[src/rtl/array_bank_access_adapter_pkg.sv]
// Shared cache-adapter definitions: size encodings, tracking entry and lane helpers.
// Helpers work at the 64-bit maximum width; callers slice down to DW.
package xcache_param_pkg;

    localparam logic [1:0] SZ_B = 2'd0;
    localparam logic [1:0] SZ_H = 2'd1;
    localparam logic [1:0] SZ_W = 2'd2;
    localparam logic [1:0] SZ_D = 2'd3;

    typedef enum logic {ST_IDLE, ST_SPLIT2} acc_st_e;

    typedef struct packed {
        logic [2:0] off;
        logic [1:0] size;
        logic       sgn;
        logic       split;
    } trk_ent_t;

    // Byte enables over two consecutive words: [WB-1:0] is lo, [2WB-1:WB] is hi.
    function automatic logic [15:0] lane_mask(input logic [2:0] off, input logic [1:0] size);
        logic [15:0] b;
        case (size)
            SZ_B:    b = 16'h0001;
            SZ_H:    b = 16'h0003;
            SZ_W:    b = 16'h000F;
            default: b = 16'h00FF;
        endcase
        return b << off;
    endfunction

    function automatic logic [127:0] lane_shift(input logic [63:0] din, input logic [2:0] off);
        return {64'b0, din} << {off, 3'b000};
    endfunction

    function automatic logic [63:0] rd_extend(input logic [127:0] w, input logic [2:0] off,
                                              input logic [1:0] size, input logic sgn);
        logic [127:0] s;
        logic [63:0]  m;
        logic         sb;
        s = w >> {off, 3'b000};
        case (size)
            SZ_B:    begin m = 64'h0000_0000_0000_00FF; sb = s[7];  end
            SZ_H:    begin m = 64'h0000_0000_0000_FFFF; sb = s[15]; end
            SZ_W:    begin m = 64'h0000_0000_FFFF_FFFF; sb = s[31]; end
            default: begin m = '1;                      sb = s[63]; end
        endcase
        return (s[63:0] & m) | ({64{sgn & sb}} & ~m);
    endfunction

endpackage

[src/rtl/array_bank_access_adapter_if.sv]
// User-side request/response bus of the bank access adapter.
interface array_bank_access_adapter_if #(parameter int DW = 32, parameter int AW = 16);
    logic          user_ready;
    logic          user_re;
    logic          user_we;
    logic [1:0]    user_size;
    logic          user_signed;
    logic [AW-1:0] user_adr;
    logic [DW-1:0] user_din;
    logic [DW-1:0] user_dout;
    logic          user_dout_vld;

    modport master (input user_ready, user_dout, user_dout_vld,
                    output user_re, user_we, user_size, user_signed, user_adr, user_din);
    modport slave  (output user_ready, user_dout, user_dout_vld,
                    input user_re, user_we, user_size, user_signed, user_adr, user_din);
endinterface

[src/rtl/array_bank_access_adapter_trk_fifo.sv]
// Sync FIFO holding in-flight read descriptors; push when full / pop when empty are ignored.
module array_trk_fifo #(
    parameter int W     = 7,
    parameter int DEPTH = 4
) (
    input  logic                     clk,
    input  logic                     rstn,
    input  logic                     push,
    input  logic                     pop,
    input  logic [W-1:0]             din,
    output logic [W-1:0]             dout,
    output logic [$clog2(DEPTH):0]   count,
    output logic                     full,
    output logic                     empty
);
    localparam int PW = $clog2(DEPTH);
    localparam int CW = PW + 1;

    logic [W-1:0]  mem [DEPTH];
    logic [PW-1:0] wp, rp;
    logic          do_push, do_pop;

    assign full    = count == CW'(DEPTH);
    assign empty   = count == '0;
    assign do_push = push & ~full;
    assign do_pop  = pop & ~empty;
    assign dout    = mem[rp];

    always_ff @(posedge clk or negedge rstn) begin
        if (!rstn) begin
            wp    <= '0;
            rp    <= '0;
            count <= '0;
            for (int i = 0; i < DEPTH; i++) mem[i] <= '0;
        end else begin
            if (do_push) begin
                mem[wp] <= din;
                wp      <= wp + 1'b1;
            end
            if (do_pop) rp <= rp + 1'b1;
            count <= count + CW'(do_push) - CW'(do_pop);
        end
    end
endmodule

[src/rtl/array_bank_access_adapter.sv]
// Per-bank front-end to one mruCache bank: lane positioning, sub-word extend,
// split of word-crossing accesses and in-order read tracking.
module array_bank_access_adapter
    import xcache_param_pkg::*;
#(
    parameter int DW          = 32,
    parameter int AW          = 16,
    parameter int OUTSTANDING = 4,
    parameter int SPLIT_EN    = 1
) (
    input  logic                          clk,
    input  logic                          rstn,
    array_bank_access_adapter_if.slave    u,
    output logic [$clog2(OUTSTANDING):0]  outstanding,
    output logic                          misalign_err,
    input  logic                          c_ready,
    output logic                          c_re,
    output logic                          c_we,
    output logic [DW/8-1:0]               c_we_mask,
    output logic [AW-1:0]                 c_adr,
    output logic [DW-1:0]                 c_wdat,
    input  logic [DW-1:0]                 c_rdat,
    input  logic                          c_rdat_vld
);
    localparam int WB = DW / 8;
    localparam int OW = $clog2(WB);
    localparam int TW = $bits(trk_ent_t);

    acc_st_e       st, st_nxt;
    logic [2:0]    off;
    logic [15:0]   m2;
    logic [127:0]  sh;
    logic [AW-1:0] wadr;
    logic          mis, rdy, acc, do_split, push, pop, full, empty, beat;
    trk_ent_t      ent, head;
    logic [AW-1:0] h_adr;
    logic [WB-1:0] h_mask;
    logic [DW-1:0] h_wdat, lo_buf;
    logic          h_re, h_we;
    logic [2*DW-1:0] w2;
    logic [63:0]   rx;

    assign off      = 3'(u.user_adr[OW-1:0]);
    assign m2       = lane_mask(off, u.user_size);
    assign sh       = lane_shift(64'(u.user_din), off);
    assign wadr     = u.user_adr & ~AW'(WB - 1);
    assign mis      = |m2[2*WB-1:WB];
    assign do_split = mis & (SPLIT_EN != 0);

    assign rdy          = (st == ST_IDLE) & c_ready & ~full;
    assign u.user_ready = rdy;
    assign acc          = rdy & (u.user_re | u.user_we);
    assign push         = acc & u.user_re & ~u.user_we;
    assign ent          = '{off: off, size: u.user_size, sgn: u.user_signed, split: do_split};

    always_comb begin
        st_nxt    = st;
        c_re      = 1'b0;
        c_we      = 1'b0;
        c_adr     = wadr;
        c_we_mask = m2[WB-1:0];
        c_wdat    = sh[DW-1:0];
        case (st)
            ST_IDLE: begin
                // Request is shown to the cache only when it can be tracked.
                c_we = u.user_we & ~full;
                c_re = u.user_re & ~u.user_we & ~full;
                if (acc && do_split) st_nxt = ST_SPLIT2;
            end
            ST_SPLIT2: begin
                c_re      = h_re;
                c_we      = h_we;
                c_adr     = h_adr;
                c_we_mask = h_mask;
                c_wdat    = h_wdat;
                if (c_ready) st_nxt = ST_IDLE;
            end
            default: st_nxt = ST_IDLE;
        endcase
    end

    always_ff @(posedge clk or negedge rstn) begin
        if (!rstn) begin
            st           <= ST_IDLE;
            h_adr        <= '0;
            h_mask       <= '0;
            h_wdat       <= '0;
            h_re         <= 1'b0;
            h_we         <= 1'b0;
            misalign_err <= 1'b0;
            beat         <= 1'b0;
            lo_buf       <= '0;
        end else begin
            st <= st_nxt;
            if (acc && do_split) begin
                h_adr  <= wadr + AW'(WB);
                h_mask <= m2[2*WB-1:WB];
                h_wdat <= sh[2*DW-1:DW];
                h_re   <= u.user_re & ~u.user_we;
                h_we   <= u.user_we;
            end
            if (acc && mis && SPLIT_EN == 0) misalign_err <= 1'b1;
            if (c_rdat_vld && !empty) begin
                if (head.split && !beat) begin
                    lo_buf <= c_rdat;
                    beat   <= 1'b1;
                end else begin
                    beat   <= 1'b0;
                end
            end
        end
    end

    array_trk_fifo #(.W(TW), .DEPTH(OUTSTANDING)) u_trk (
        .clk   (clk),
        .rstn  (rstn),
        .push  (push),
        .pop   (pop),
        .din   (ent),
        .dout  (head),
        .count (outstanding),
        .full  (full),
        .empty (empty)
    );

    // A split entry retires on its second beat; the first only fills lo_buf.
    assign pop             = c_rdat_vld & ~empty & (~head.split | beat);
    assign w2              = head.split ? {c_rdat, lo_buf} : {{DW{1'b0}}, c_rdat};
    assign rx              = rd_extend(128'(w2), head.off, head.size, head.sgn);
    assign u.user_dout     = rx[DW-1:0];
    assign u.user_dout_vld = pop;

    a_no_orphan_rdat: assert property (@(posedge clk) disable iff (!rstn) c_rdat_vld |-> !empty);
endmodule
[src/flat_wrapper.sv]
// flat-port wrapper written by rule: the top's interface ports become plain ports
module array_bank_access_adapter_flat import xcache_param_pkg::*;
#(
    parameter int DW          = 32,
    parameter int AW          = 16,
    parameter int OUTSTANDING = 4,
    parameter int SPLIT_EN    = 1
)
  (clk, rstn, outstanding, misalign_err, c_ready, c_re, c_we, c_we_mask, c_adr, c_wdat, c_rdat, c_rdat_vld, u_user_ready, u_user_dout, u_user_dout_vld, u_user_re, u_user_we, u_user_size, u_user_signed, u_user_adr, u_user_din);
  array_bank_access_adapter_if #(.DW(DW), .AW(AW)) u_i ();
  input  logic clk;
  input  logic rstn;
  output logic [$clog2(OUTSTANDING):0] outstanding;
  output logic misalign_err;
  input  logic c_ready;
  output logic c_re;
  output logic c_we;
  output logic [DW/8-1:0] c_we_mask;
  output logic [AW-1:0] c_adr;
  output logic [DW-1:0] c_wdat;
  input  logic [DW-1:0] c_rdat;
  input  logic c_rdat_vld;
  output wire logic [$bits(u_i.user_ready)-1:0] u_user_ready;
  output wire logic [$bits(u_i.user_dout)-1:0] u_user_dout;
  output wire logic [$bits(u_i.user_dout_vld)-1:0] u_user_dout_vld;
  input wire logic [$bits(u_i.user_re)-1:0] u_user_re;
  input wire logic [$bits(u_i.user_we)-1:0] u_user_we;
  input wire logic [$bits(u_i.user_size)-1:0] u_user_size;
  input wire logic [$bits(u_i.user_signed)-1:0] u_user_signed;
  input wire logic [$bits(u_i.user_adr)-1:0] u_user_adr;
  input wire logic [$bits(u_i.user_din)-1:0] u_user_din;
  assign u_user_ready = u_i.user_ready;
  assign u_user_dout = u_i.user_dout;
  assign u_user_dout_vld = u_i.user_dout_vld;
  assign u_i.user_re = u_user_re;
  assign u_i.user_we = u_user_we;
  assign u_i.user_size = u_user_size;
  assign u_i.user_signed = u_user_signed;
  assign u_i.user_adr = u_user_adr;
  assign u_i.user_din = u_user_din;
  array_bank_access_adapter #(.DW(DW), .AW(AW), .OUTSTANDING(OUTSTANDING), .SPLIT_EN(SPLIT_EN)) u_core (.clk(clk), .rstn(rstn), .u(u_i), .outstanding(outstanding), .misalign_err(misalign_err), .c_ready(c_ready), .c_re(c_re), .c_we(c_we), .c_we_mask(c_we_mask), .c_adr(c_adr), .c_wdat(c_wdat), .c_rdat(c_rdat), .c_rdat_vld(c_rdat_vld));
endmodule
[config.mk]
export PLATFORM = asap7
export DESIGN_NAME = array_bank_access_adapter_flat
export DESIGN_NICKNAME = d
export VERILOG_FILES = /design/src/rtl/array_bank_access_adapter_pkg.sv /design/src/rtl/array_bank_access_adapter_if.sv /design/src/rtl/array_bank_access_adapter_trk_fifo.sv /design/src/rtl/array_bank_access_adapter.sv /design/src/flat_wrapper.sv
export SDC_FILE = /design/constraint.sdc
export NUM_CORES = 1
export LEC_CHECK = 0
export ABC_CLOCK_PERIOD_IN_PS = 760
export BUFFER_PORTS_ARGS = -buffer_cell BUFx2_ASAP7_75t_R
export CAP_MARGIN = 20
export CELL_PAD_IN_SITES_DETAIL_PLACEMENT = 0
export CELL_PAD_IN_SITES_GLOBAL_PLACEMENT = 1
export CORE_ASPECT_RATIO = 0.5
export CORE_MARGIN = 2.5
export CORE_UTILIZATION = 35
export CORNER = BC
export CTS_CLUSTER_DIAMETER = 50
export CTS_CLUSTER_SIZE = 30
export DETAILED_ROUTE_END_ITERATION = 7
export PLACE_DENSITY = 0.7
export RECOVER_POWER = 25
export REMOVE_ABC_BUFFERS = 1
export SYNTH_ARGS = -nofsm -noshare
export SYNTH_HDL_FRONTEND = slang
export SYNTH_SLANG_ARGS = --single-unit
[constraint.sdc]
# times in ps, capacitances in fF
create_clock -name clk -period 760 [get_ports clk]
set_input_delay 38 -clock clk [delete_from_list [all_inputs] [get_ports clk]]
set_output_delay 38 -clock clk [all_outputs]
set_load 1 [all_outputs]
=== After elaboration in Yosys (flattened, before gate mapping) ===
Cells that the tools add are included.

* Register bits: 123
* Bits of input ports: 89
* Output and inout port bits: 92
* Word-level logic and storage cells: 87

* Add/sub/neg operators: 5
* Order comparisons: 3
* Equal/unequal tests: 5
* Shift operators: 3
* Mux-type cells: 19
* Bitwise logic cells: 26
* Reduce and logical (&&, ||, !) cells: 11

{| class="wikitable"
|+ Operator list
! kind !! number
|-
| $pmux 32 s3 || 1
|-
| $and 32x32->32 || 2
|-
| $mux 64 || 1
|-
| $shl 32x5->64 || 1
|-
| $shr 64x6->64 || 1
|-
| $mux 32 || 1
|-
| $not 32->32 || 1
|-
| $or 32x32->32 || 1
|-
| $bwmux 28 || 1
|-
| $pmux 8 s3 || 1
|-
| $mux 7 || 3
|-
| $add 16x3->16 const B || 1
|-
| $mux 16 || 1
|-
| $bmux 7 s2 || 1
|-
| $demux 7 s2 || 1
|-
| $and 1x1->1 || 13
|-
| $shl 8x2->8 || 1
|-
| $ge 3x3->1 const B || 2
|-
| $not 2->3 || 2
|-
| $pmux 1 s2 || 3
|-
| $not 1->1 || 5
|-
| $add 2x1->2 const B || 2
|-
| $eq 2x1->1 const B || 2
|-
| $eq 2x2->1 const B || 2
|-
| 14 further kinds || 22
|}

=== Longest topological paths before layout ===
Gate-level depths: netlist of the first run.

* Depth after elaboration: 10
* Depth in mapped cells: 11
* Mapped depth without buffers: 9

=== By module ===
A second synthesis of the first run with hierarchy kept.

* Cell total of the unflattened synthesis: 1076
* Area, all modules: 135.565 um2

{| class="wikitable"
|+ Modules (own cells, without submodules)
! module !! instances !! cells each !! area an instance (um2) !! seq. area each (um2)
|-
| array_bank_access_adapter || 1 || 886 || 108.038 || 29.568
|-
| array_trk_fifo || 1 || 190 || 27.527 || 13.268
|}

=== Least setup slack after synthesis of the first run ===
Ideal clock, no wire load.

* Path type: register to register
* Start point: register u_core.u_trk.rp[1]
* End point: register u_core.u_trk.count[2]
* Library setup time: 14.7 ps
* Arrival time: 287.4 ps
* Data required time: 745.3 ps
* Slack: 457.9 ps
* Cell stages (with the launch flop): 12
* Buffers on the path: 2
* Period minus slack after synthesis: 302.1 ps
* Cells stage by stage: DFFASRHQNx1 AND2x2 AO211x2 BUFx3 AND2x2 OA21x2 BUFx2 XNOR2x2 OR2x2 FAx1 XNOR2x2 XNOR2x2

* Cells in the longest elaborated chain, start to end: 9

{| class="wikitable"
|+ Ends and longest elaborated chain
! element !! line !! RTL
|-
| start, declared || array_bank_access_adapter_trk_fifo.sv:20 || <nowiki>logic [PW-1:0] wp, rp;</nowiki>
|-
| start signal, assigned || array_bank_access_adapter_trk_fifo.sv:40 || <nowiki>if (do_pop) rp <= rp + 1'b1;</nowiki>
|-
| $not 2->3 (implied by the code) || array_bank_access_adapter_trk_fifo.sv:27 || <nowiki>assign dout = mem[rp];</nowiki>
|-
| $bmux 7 s2 || array_bank_access_adapter_trk_fifo.sv:27 ||
|-
| $mux 7 (implied by the code) (2 in a row) || array_bank_access_adapter_trk_fifo.sv:27 ||
|-
| $not 1->1 || array_bank_access_adapter.sv:127 || <nowiki>assign pop = c_rdat_vld & ~empty & (~head.split | beat);</nowiki>
|-
| $or 1x1->1 || array_bank_access_adapter.sv:127 ||
|-
| $and 1x1->1 || array_bank_access_adapter.sv:127 ||
|-
| via u_user_dout_vld || flat_wrapper.sv:25 || <nowiki>output wire logic [$bits(u_i.user_dout_vld)-1:0] u_user_dout_vld;</nowiki>
|-
| $and 1x1->1 || array_bank_access_adapter_trk_fifo.sv:26 || <nowiki>assign do_pop = pop & ~empty;</nowiki>
|-
| $sub 3x1->3 || array_bank_access_adapter_trk_fifo.sv:41 || <nowiki>count <= count + CW'(do_push) - CW'(do_pop);</nowiki>
|-
| end signal, assigned || array_bank_access_adapter_trk_fifo.sv:41 ||
|-
| end, declared || array_bank_access_adapter_trk_fifo.sv:12 || <nowiki>output logic [$clog2(DEPTH):0] count,</nowiki>
|}

The timed path passes the listed nets, and every way through them passes these cells. The select of a mux whose other input is x is not followed.
A chain may end at the register's enable or synchronous reset.

=== Final worst setup path of the first run ===
* Start point: register u_core.u_trk.rp[1]
* End point: output u_user_dout[29]

* Cells in the longest elaborated chain, start to end: 10
* Elaborated cells on any way between the ends: 16
* Those cells by class: eq/ne: 2; shift: 1; mux: 6; bitwise: 6; reduce/logical: 1

{| class="wikitable"
|+ Ends and longest elaborated chain
! element !! line !! RTL
|-
| $not 2->3 (implied by the code) * || array_bank_access_adapter_trk_fifo.sv:27 ||
|-
| $bmux 7 s2 * || array_bank_access_adapter_trk_fifo.sv:27 ||
|-
| $mux 7 (implied by the code) * (2 in a row) || array_bank_access_adapter_trk_fifo.sv:27 ||
|-
| $mux 64 || array_bank_access_adapter.sv:128 || <nowiki>assign w2 = head.split ? {c_rdat, lo_buf} : {{DW{1'b0}}, c_rdat};</nowiki>
|-
| $shr 64x6->64 || array_bank_access_adapter_pkg.sv:40 || <nowiki>s = w >> {off, 3'b000};</nowiki>
|-
| $pmux 1 s3 || array_bank_access_adapter_pkg.sv:41 || <nowiki>case (size)</nowiki>
|-
| $and 1x1->1 || array_bank_access_adapter_pkg.sv:47 || <nowiki>return (s[63:0] & m) | ({64{sgn & sb}} & ~m);</nowiki>
|-
| $and 32x32->32 || array_bank_access_adapter_pkg.sv:47 ||
|-
| $or 32x32->32 * || array_bank_access_adapter_pkg.sv:47 ||
|-
| end, declared || flat_wrapper.sv:24 || <nowiki>output wire logic [$bits(u_i.user_dout)-1:0] u_user_dout;</nowiki>
|}

Every way passes the cells marked *; elsewhere a longest branch is shown, timed or not. The select of a mux whose other input is x is not followed.

==> impl_metrics.yaml, run 1 <==
detailed_routing:
  viasPerCell: 7.85
  dr.pass1.iters: 4
  top_layer_used: "M5"
  wl_um: 3490
  wl_m2_um: 1220
  m4WireLength_um: 347
  ant_nets: 0
  wl_m3_um: 1690
  via_count: 10100
  dr.first_iter.drc_count: 233
  wl_per_cell_um: 2.71
  drc: 0
cts:
  clock_latency_ps: 46
  cts_tree: "done"
  cts_buffers: 9
  htree_levels: 3
  cts_root_buffer: "BUFx8"
  cts_buffer_depth: 2
  clock_sinks: 109
  clk_pin_slew_ps: 17
synthesis:
  synth-simple-area-share_pct: 18.4
  syn-instance-count: 938
  synth_common_cells: "AO21x1 (150), DFFASRHQNx1 (109), OA21x2 (76), INVx1 (69), BUFx2 (67)"
  synth_warnings: 1
  netlist_top_cells_area: "DFFASRHQNx1 (34%), AO21x1 (11%), OA21x2 (6.4%), AND2x2 (4.7%), AOI21x1 (4.3%)"
  yosysTopAreaCell: "DFFASRHQNx1"
  seq_area_frac_synth_pct: 34.2
  synth_top_area_share_pct: 34.2
  synth_cell_types: 36
  postSynthAreaPerCell_um2: 0.129
  yosys_register_bits: 109
  synth_area_um2: 121
  synth_compound_area_share_pct: 37.7
  synthFlopType: "DFFASRHQNx1"
  synth-adder-area-share_pct: 0.169
  synthXorXnorAreaFrac_pct: 1.86
  synth_most_common_cell: "AO21x1"
  async_flop_share_pct: 100
  synth_comb_area_leader: "compound AO/OA/AOI/OAI gates"
pwr:
  irDropWorstVdd_mv: 5.14
  sw_frac_of_total_pct: 43.6
  p_sw_uw: 884
  p_per_area_mw_per_mm2: 14600
  clock_power_share_pct: 7.1
  intPower_mw: 1.14
  p_leak_nw: 68.4
  power_frac_seq_pct: 22.0
  combPwrFrac_pct: 70.8
sta:
  hold_viol_final: 0
  grt_setup_unrepaired: "no"
  hold_ws_ps: 4.12
  tns_ps: 0
  skew_ps: 4.92
  setup_ws_ps: 254
  worstMarginPinSlew_ps: 327
  period_share_pct: 66.6
  relSlewSlack_pct: -2.10
  slew_viol_final: 25
  fmax_mhz: 1980
  setup_violations: 0
  fin_crit_ps: 506
finish:
  nets: 1255
  finalCoreUtilization_pct: 41.8
  area_growth_pct: 15.2
  drive_gt1_share_pct: 34.9
  diodes: 0
  final_cells: 1287
worst_setup_path:
  worstPathRequired_ps: 722
  rrSetupSlack_ps: 306
  path_class: "register to output pin"
  max_stage_delay_ps: 104
  critPathBufInv: 2
  slowest_stage: "DFFASRHQNx1"
  cp.arrival_ps: 468
  crit_chain: "INVx3, AO211x2, AND2x2, OA211x2, OA31x2, OA31x2, AND2x2, BUFx2"
  cp_top_family: "compound AO/OA/AOI/OAI gates"
  end_kind: "output pin"
  crit_fanout: 39
  cp-start-kind: "register"
floorplanning:
  ios: 181
  fp-row-count: 47
  dieArea_um2: 568
  start_util_pct: 36.3
  core_area_um2: 333
  fp.dieH_um: 18.1
  fp.dieW_um: 31.3
flow_run:
  maxCapViolCount: 0
global_routing:
  overflow: 0
  grt_max_degree: 110
  first_global_vias: 9115
  track_usage_pct: 7.18
  grt_pass1_wl_um: 5170
status:
  outcome: "finished with violations"
  violations: "max-slew violations"
place:
  dpl.cell_count: 1269
  place_congestion: 0.543
  dp_slack_ps: 315
  port_buffers: 177
  place_hpwl_um: 2490
hold_path:
  hp-class: "input port to register"
-- power by group through the flow --
stage | Combinational, mW | Sequential [mW] | Clock [mW]
2_1_floorplan | 1.09 | 0.450 | 0
5_1_grt | 1.51 | 0.454 | 0.154
3_3_place_gp | 1.43 | 0.453 | 0
3_5_place_dp | 1.44 | 0.453 | 0
6_report | 1.44 | 0.447 | 0.145
4_1_cts | 1.45 | 0.447 | 0.148
-- layout make-up --
class | count | area (um^2)
Fill cell | 1766 | 194
Multi-Input combinational cell | 677 | 70.3
Sequential cell | 109 | 41.3
Timing Repair Buffer | 186 | 13.6
Tie cell | 112 | 4.90
Tap cell | 118 | 3.44
Inverter | 70 | 3.09
Clock buffer | 10 | 1.65
Clock inverter | 5 | 0.962
-- flip-flops by register name, indices dropped and copies added (netlist names) --
| name | count |
|---|---|
| u_core.h_adr | 14 |
| u_core.u_trk.mem | 24 |
| u_core.h_mask | 4 |
| u_core.lo_buf | 32 |
| u_core.h_re | 1 |
| u_core.h_wdat | 24 |
| u_core.u_trk.rp | 2 |
| u_core.u_trk.count | 3 |
| u_core.u_trk.wp | 2 |
| u_core.beat | 1 |
| u_core.h_we | 1 |
| u_core.st | 1 |
-- cells in the final DEF, fill, tap and decap left out, types with 2 or more instances in the layout --
cell type / instances
BUFx8: 9
OA211x2: 35
OA21x2: 76
AND3x1: 49
OAI21x1: 20
INVx5: 2
AND5x1: 2
OR4x1: 2
TIELOx1: 3
AO32x1: 17
NAND2x1: 48
AOI211x1: 12
OR3x1: 27
BUFx3: 5
XNOR2x2: 8
AND4x1: 6
NOR2x1: 49
AO21x1: 150
XOR2x2: 6
BUFx2: 182
OA31x2: 2
AO221x1: 25
AO211x2: 9
OAI22x1: 8
AO22x1: 9
AND2x4: 2
AND2x2: 65
TIEHIx1: 109
INVx1: 69
AOI21x1: 45
DFFASRHQNx1: 109
-- what timing repair did --
| item | in CTS | in global routing |
|---|---|---|
| setup buffers | 0 | 0 |
| resized for setup | 0 | 0 |
| hold buffers | 1 | 1 |
| endpoints found under the hold margin | 1 | 10 |
-- cell families after synthesis --
kind of cell,after synthesis
compound gates,411
simple gates,251
buf+inv,150
flops,109
xor+xnor,14
other cells,2
fa+ha+maj,1
-- layer usage --
metal | GRT usage [%] | up-vias
M2 | 14.6 | 5569
M5 | 2.91 | 0
M7 | 0 | -
M6 | 0 | 0
M3 | 14.7 | 678
M1 | - | 3679
M4 | 2.69 | 175
-- through the flow --
step	cell area, um^2	power (mW)
3_5_place_dp	137	1.89
4_1_cts	139	2.04
5_1_grt	139	2.11
6_report	139	2.03
2_1_floorplan	120	1.54
3_3_place_gp	137	1.89
-- worst paths after layout --
check	depth (start not counted)	startpoint	to
max in group asynchronous	4	rstn	u_core.h_wdat[18]
hold / removal	2	u_user_we	u_core.h_re
setup reg to reg	7	u_core.u_trk.rp[1]	u_core.lo_buf[7]
setup / recovery	8	u_core.u_trk.rp[1]	u_user_dout[29]
hold reg to reg	1	u_core.h_mask[0]	u_core.h_mask[0]
min in group asynchronous	3	rstn	u_core.lo_buf[0]
-- worst register-to-register path, stage by stage, from the launching register on --
cell	delay (ps)
DFFASRHQNx1	104
INVx3	41
AO211x2	36
NAND2x1	54
AND3x1	105
BUFx3	64
AND2x2	26
AO21x1	11
(Power assumes the default switching activity.)
==> inputs of run 2 (changes only) <==
Settings changed: ABC_CLOCK_PERIOD_IN_PS 760 to 456, PLACE_DENSITY 0.7 to 0.72.
Clock period 760 ps to 456 ps, I/O delays scaled along.
==> run 2 against run 1 <==
Effect of this change: the run now ends clean; sequential cell count unchanged; design area increased by 3.1%; non-clock buffer count rose by 51; power grew 69%; clock skew decreased by 1.4 ps; routed wire length is 0.23% lower; worst hold slack worse by 1.6 ps; critical endpoint is now u_user_dout[20]; highest routed layer unchanged.
==> impl_metrics.yaml, run 2 (synthesized netlist as in run 1, its figures left out) <==
cts:
  clk_pin_slew_ps: 16
  clock_sinks: 109
  cts_tree: "done"
  cts_buffers: 9
  clock_latency_ps: 45
  htree_levels: 3
  cts_buffer_depth: 2
  cts_root_buffer: "BUFx8"
  cts_setup_buffers: 0
hold_path:
  holdCritStartpoint: "c_rdat[27]"
  hold_depth: 3
  min_to: "u_core.lo_buf[27]"
  hp-class: "input port to register"
flow_run:
  maxCapViolCount: 0
finish:
  diodes: 0
  top_regs: "u_core.lo_buf: 32 flops, u_core.h_wdat: 24 flops, u_core.u_trk.mem: 24 flops"
  final_common_cell: "BUFx2"
  regMostFlops: "u_core.lo_buf"
  drive_gt1_share_pct: 37.7
  multiInputGateArea_um2: 70.3
  nets: 1306
  finalCoreUtilization_pct: 43.1
  fillers: 1800
  final_cell_area_um2: 144
  register_area_um2: 41.3
  area_growth_pct: 18.7
  final_cells: 1339
  most-common-layout-cells: "BUFx2 (223), AO21x1 (150), DFFASRHQNx1 (109), TIEHIx1 (109), OA21x2 (76)"
  largest_reg_flops: 32
pwr:
  total_power_mw: 3.43
  p_leak_nw: 71.4
  p_per_area_mw_per_mm2: 23900
  irDropWorstVdd_mv: 7.36
detailed_routing:
  via_count: 10200
  dr.pass1.iters: 4
  wl_um: 3480
  wl_per_cell_um: 2.60
  drc: 0
  dr.first_iter.drc_count: 310
  ant_nets: 0
  viasPerCell: 7.64
place:
  dpl.cell_count: 1278
  postPlaceCellArea_um2: 137
  place_congestion: 0.542
  place_hpwl_um: 2540
  port_buffers: 177
worst_setup_path:
  rrSetupSlack_ps: 120
  r2r-end: "u_core.lo_buf[14]"
  max_stage_delay_ps: 71
  worstPathRequired_ps: 433
  slowest_stage: "DFFASRHQNx1"
  cp-start-kind: "register"
  rr_worst_depth: 8
  path_class: "register to output pin"
  crit_fanout: 16
  end_kind: "output pin"
  crit_chain: "BUFx3, AND2x2, AO211x2, NAND2x1, OR4x1, AND5x1, OA31x2, OA21x2, BUFx2"
  worstReg2RegStart: "u_core.u_trk.rp[1]"
  cp.arrival_ps: 393
status:
  outcome: "complete, no violations"
global_routing:
  overflow: 0
  track_usage_pct: 7.23
  first_global_vias: 9282
  grt_max_degree: 80
  grt_use_m4_pct: 2.94
  grt_pass1_wl_um: 5220
  grt_use_m3_pct: 15.1
  grt.busiest_layer: "M3"
  grt_util_m2_pct: 14.7
sta:
  grt_setup_unrepaired: "no"
  tns_ps: 0
  hold_viol_final: 0
  fin_crit_ps: 416
  slew_viol_final: 0
  skew_ps: 3.55
  fmax_mhz: 2400
  worstMarginPinSlew_ps: 270
  period_share_pct: 91.3
  setup_violations: 0
  relSlewSlack_pct: 15.5
floorplanning:
  fp-row-count: 47
  fp.dieH_um: 18.1
  fp.dieW_um: 31.3
  ios: 181
  start_util_pct: 36.3
  dieArea_um2: 568
  core_area_um2: 333
==> run 2: cell types whose count changed in the layout (fill, tap and decap cells not counted), sizes merged <==
cell,before,now
BUF,196,249
INV,73,72
==> run 2: area by class of cell <==
cell class,count,share of cell area (%)
tie,112,3.41
timing repair buffer,237,12.2
clock inverter,4,0.599
inverter,70,2.15
clock buffer,12,1.54
tap,118,2.40
sequential,109,28.8
multi-input combinational,677,48.9
==> run 2: critical path: cells and delay by family, from the launching register on <==
family	cells	cell delay [ps]
and+or+nand+nor	4	130
AOI/OAI and AO/OA	3	89
DFF	1	71
buffers and inverters	2	49
==> run 2: routing by layer <==
metal / routed length, um / vias to the layer above
M6: 0 / 0
M3: 1730 / 637
M1: - / 3782
M7: 0 / -
M4: 328 / 165
M5: 209 / 0
M2: 1220 / 5641
==> run 2: how the worst max path moves through the flow <==
stage,end,start,cells past startpoint,slack [ps]
3_5_place_dp,u_user_dout[20],u_core.u_trk.rp[1],9,91
5_1_grt,u_user_dout[20],u_core.u_trk.rp[1],9,25
6_report,u_user_dout[20],u_core.u_trk.rp[1],9,40
2_1_floorplan,u_user_dout[24],u_core.u_trk.rp[1],7,32
3_3_place_gp,u_user_dout[20],u_core.u_trk.rp[1],9,98
4_1_cts,u_user_dout[20],u_core.u_trk.rp[1],9,39
==> run 2: metrics by stage <==
| stage | setup WS, ps | hold slack, ps |
|---|---|---|
| 5_1_grt | 25.0 | 0.304 |
| 3_3_place_gp | 97.5 | 34.0 |
| 3_5_place_dp | 91.4 | 34.2 |
| 4_1_cts | 39.4 | 0.152 |
| 2_1_floorplan | 32.4 | 5.90 |
| 6_report | 39.9 | 2.51 |
==> run 2: report_power, final <==
part / total, mW / internal, mW / switching [mW]
Sequential: 0.731 / 0.599 / 0.131
Clock: 0.277 / 0.137 / 0.140
Combinational: 2.42 / 1.21 / 1.21
Total: 3.43 / 1.95 / 1.48
==> run 2: repair_timing <==
action | 4_1_cts | 5_1_grt
hold buffers | 45 | 0
resized for setup | 0 | 0
hold endpoints to repair | 63 | 0
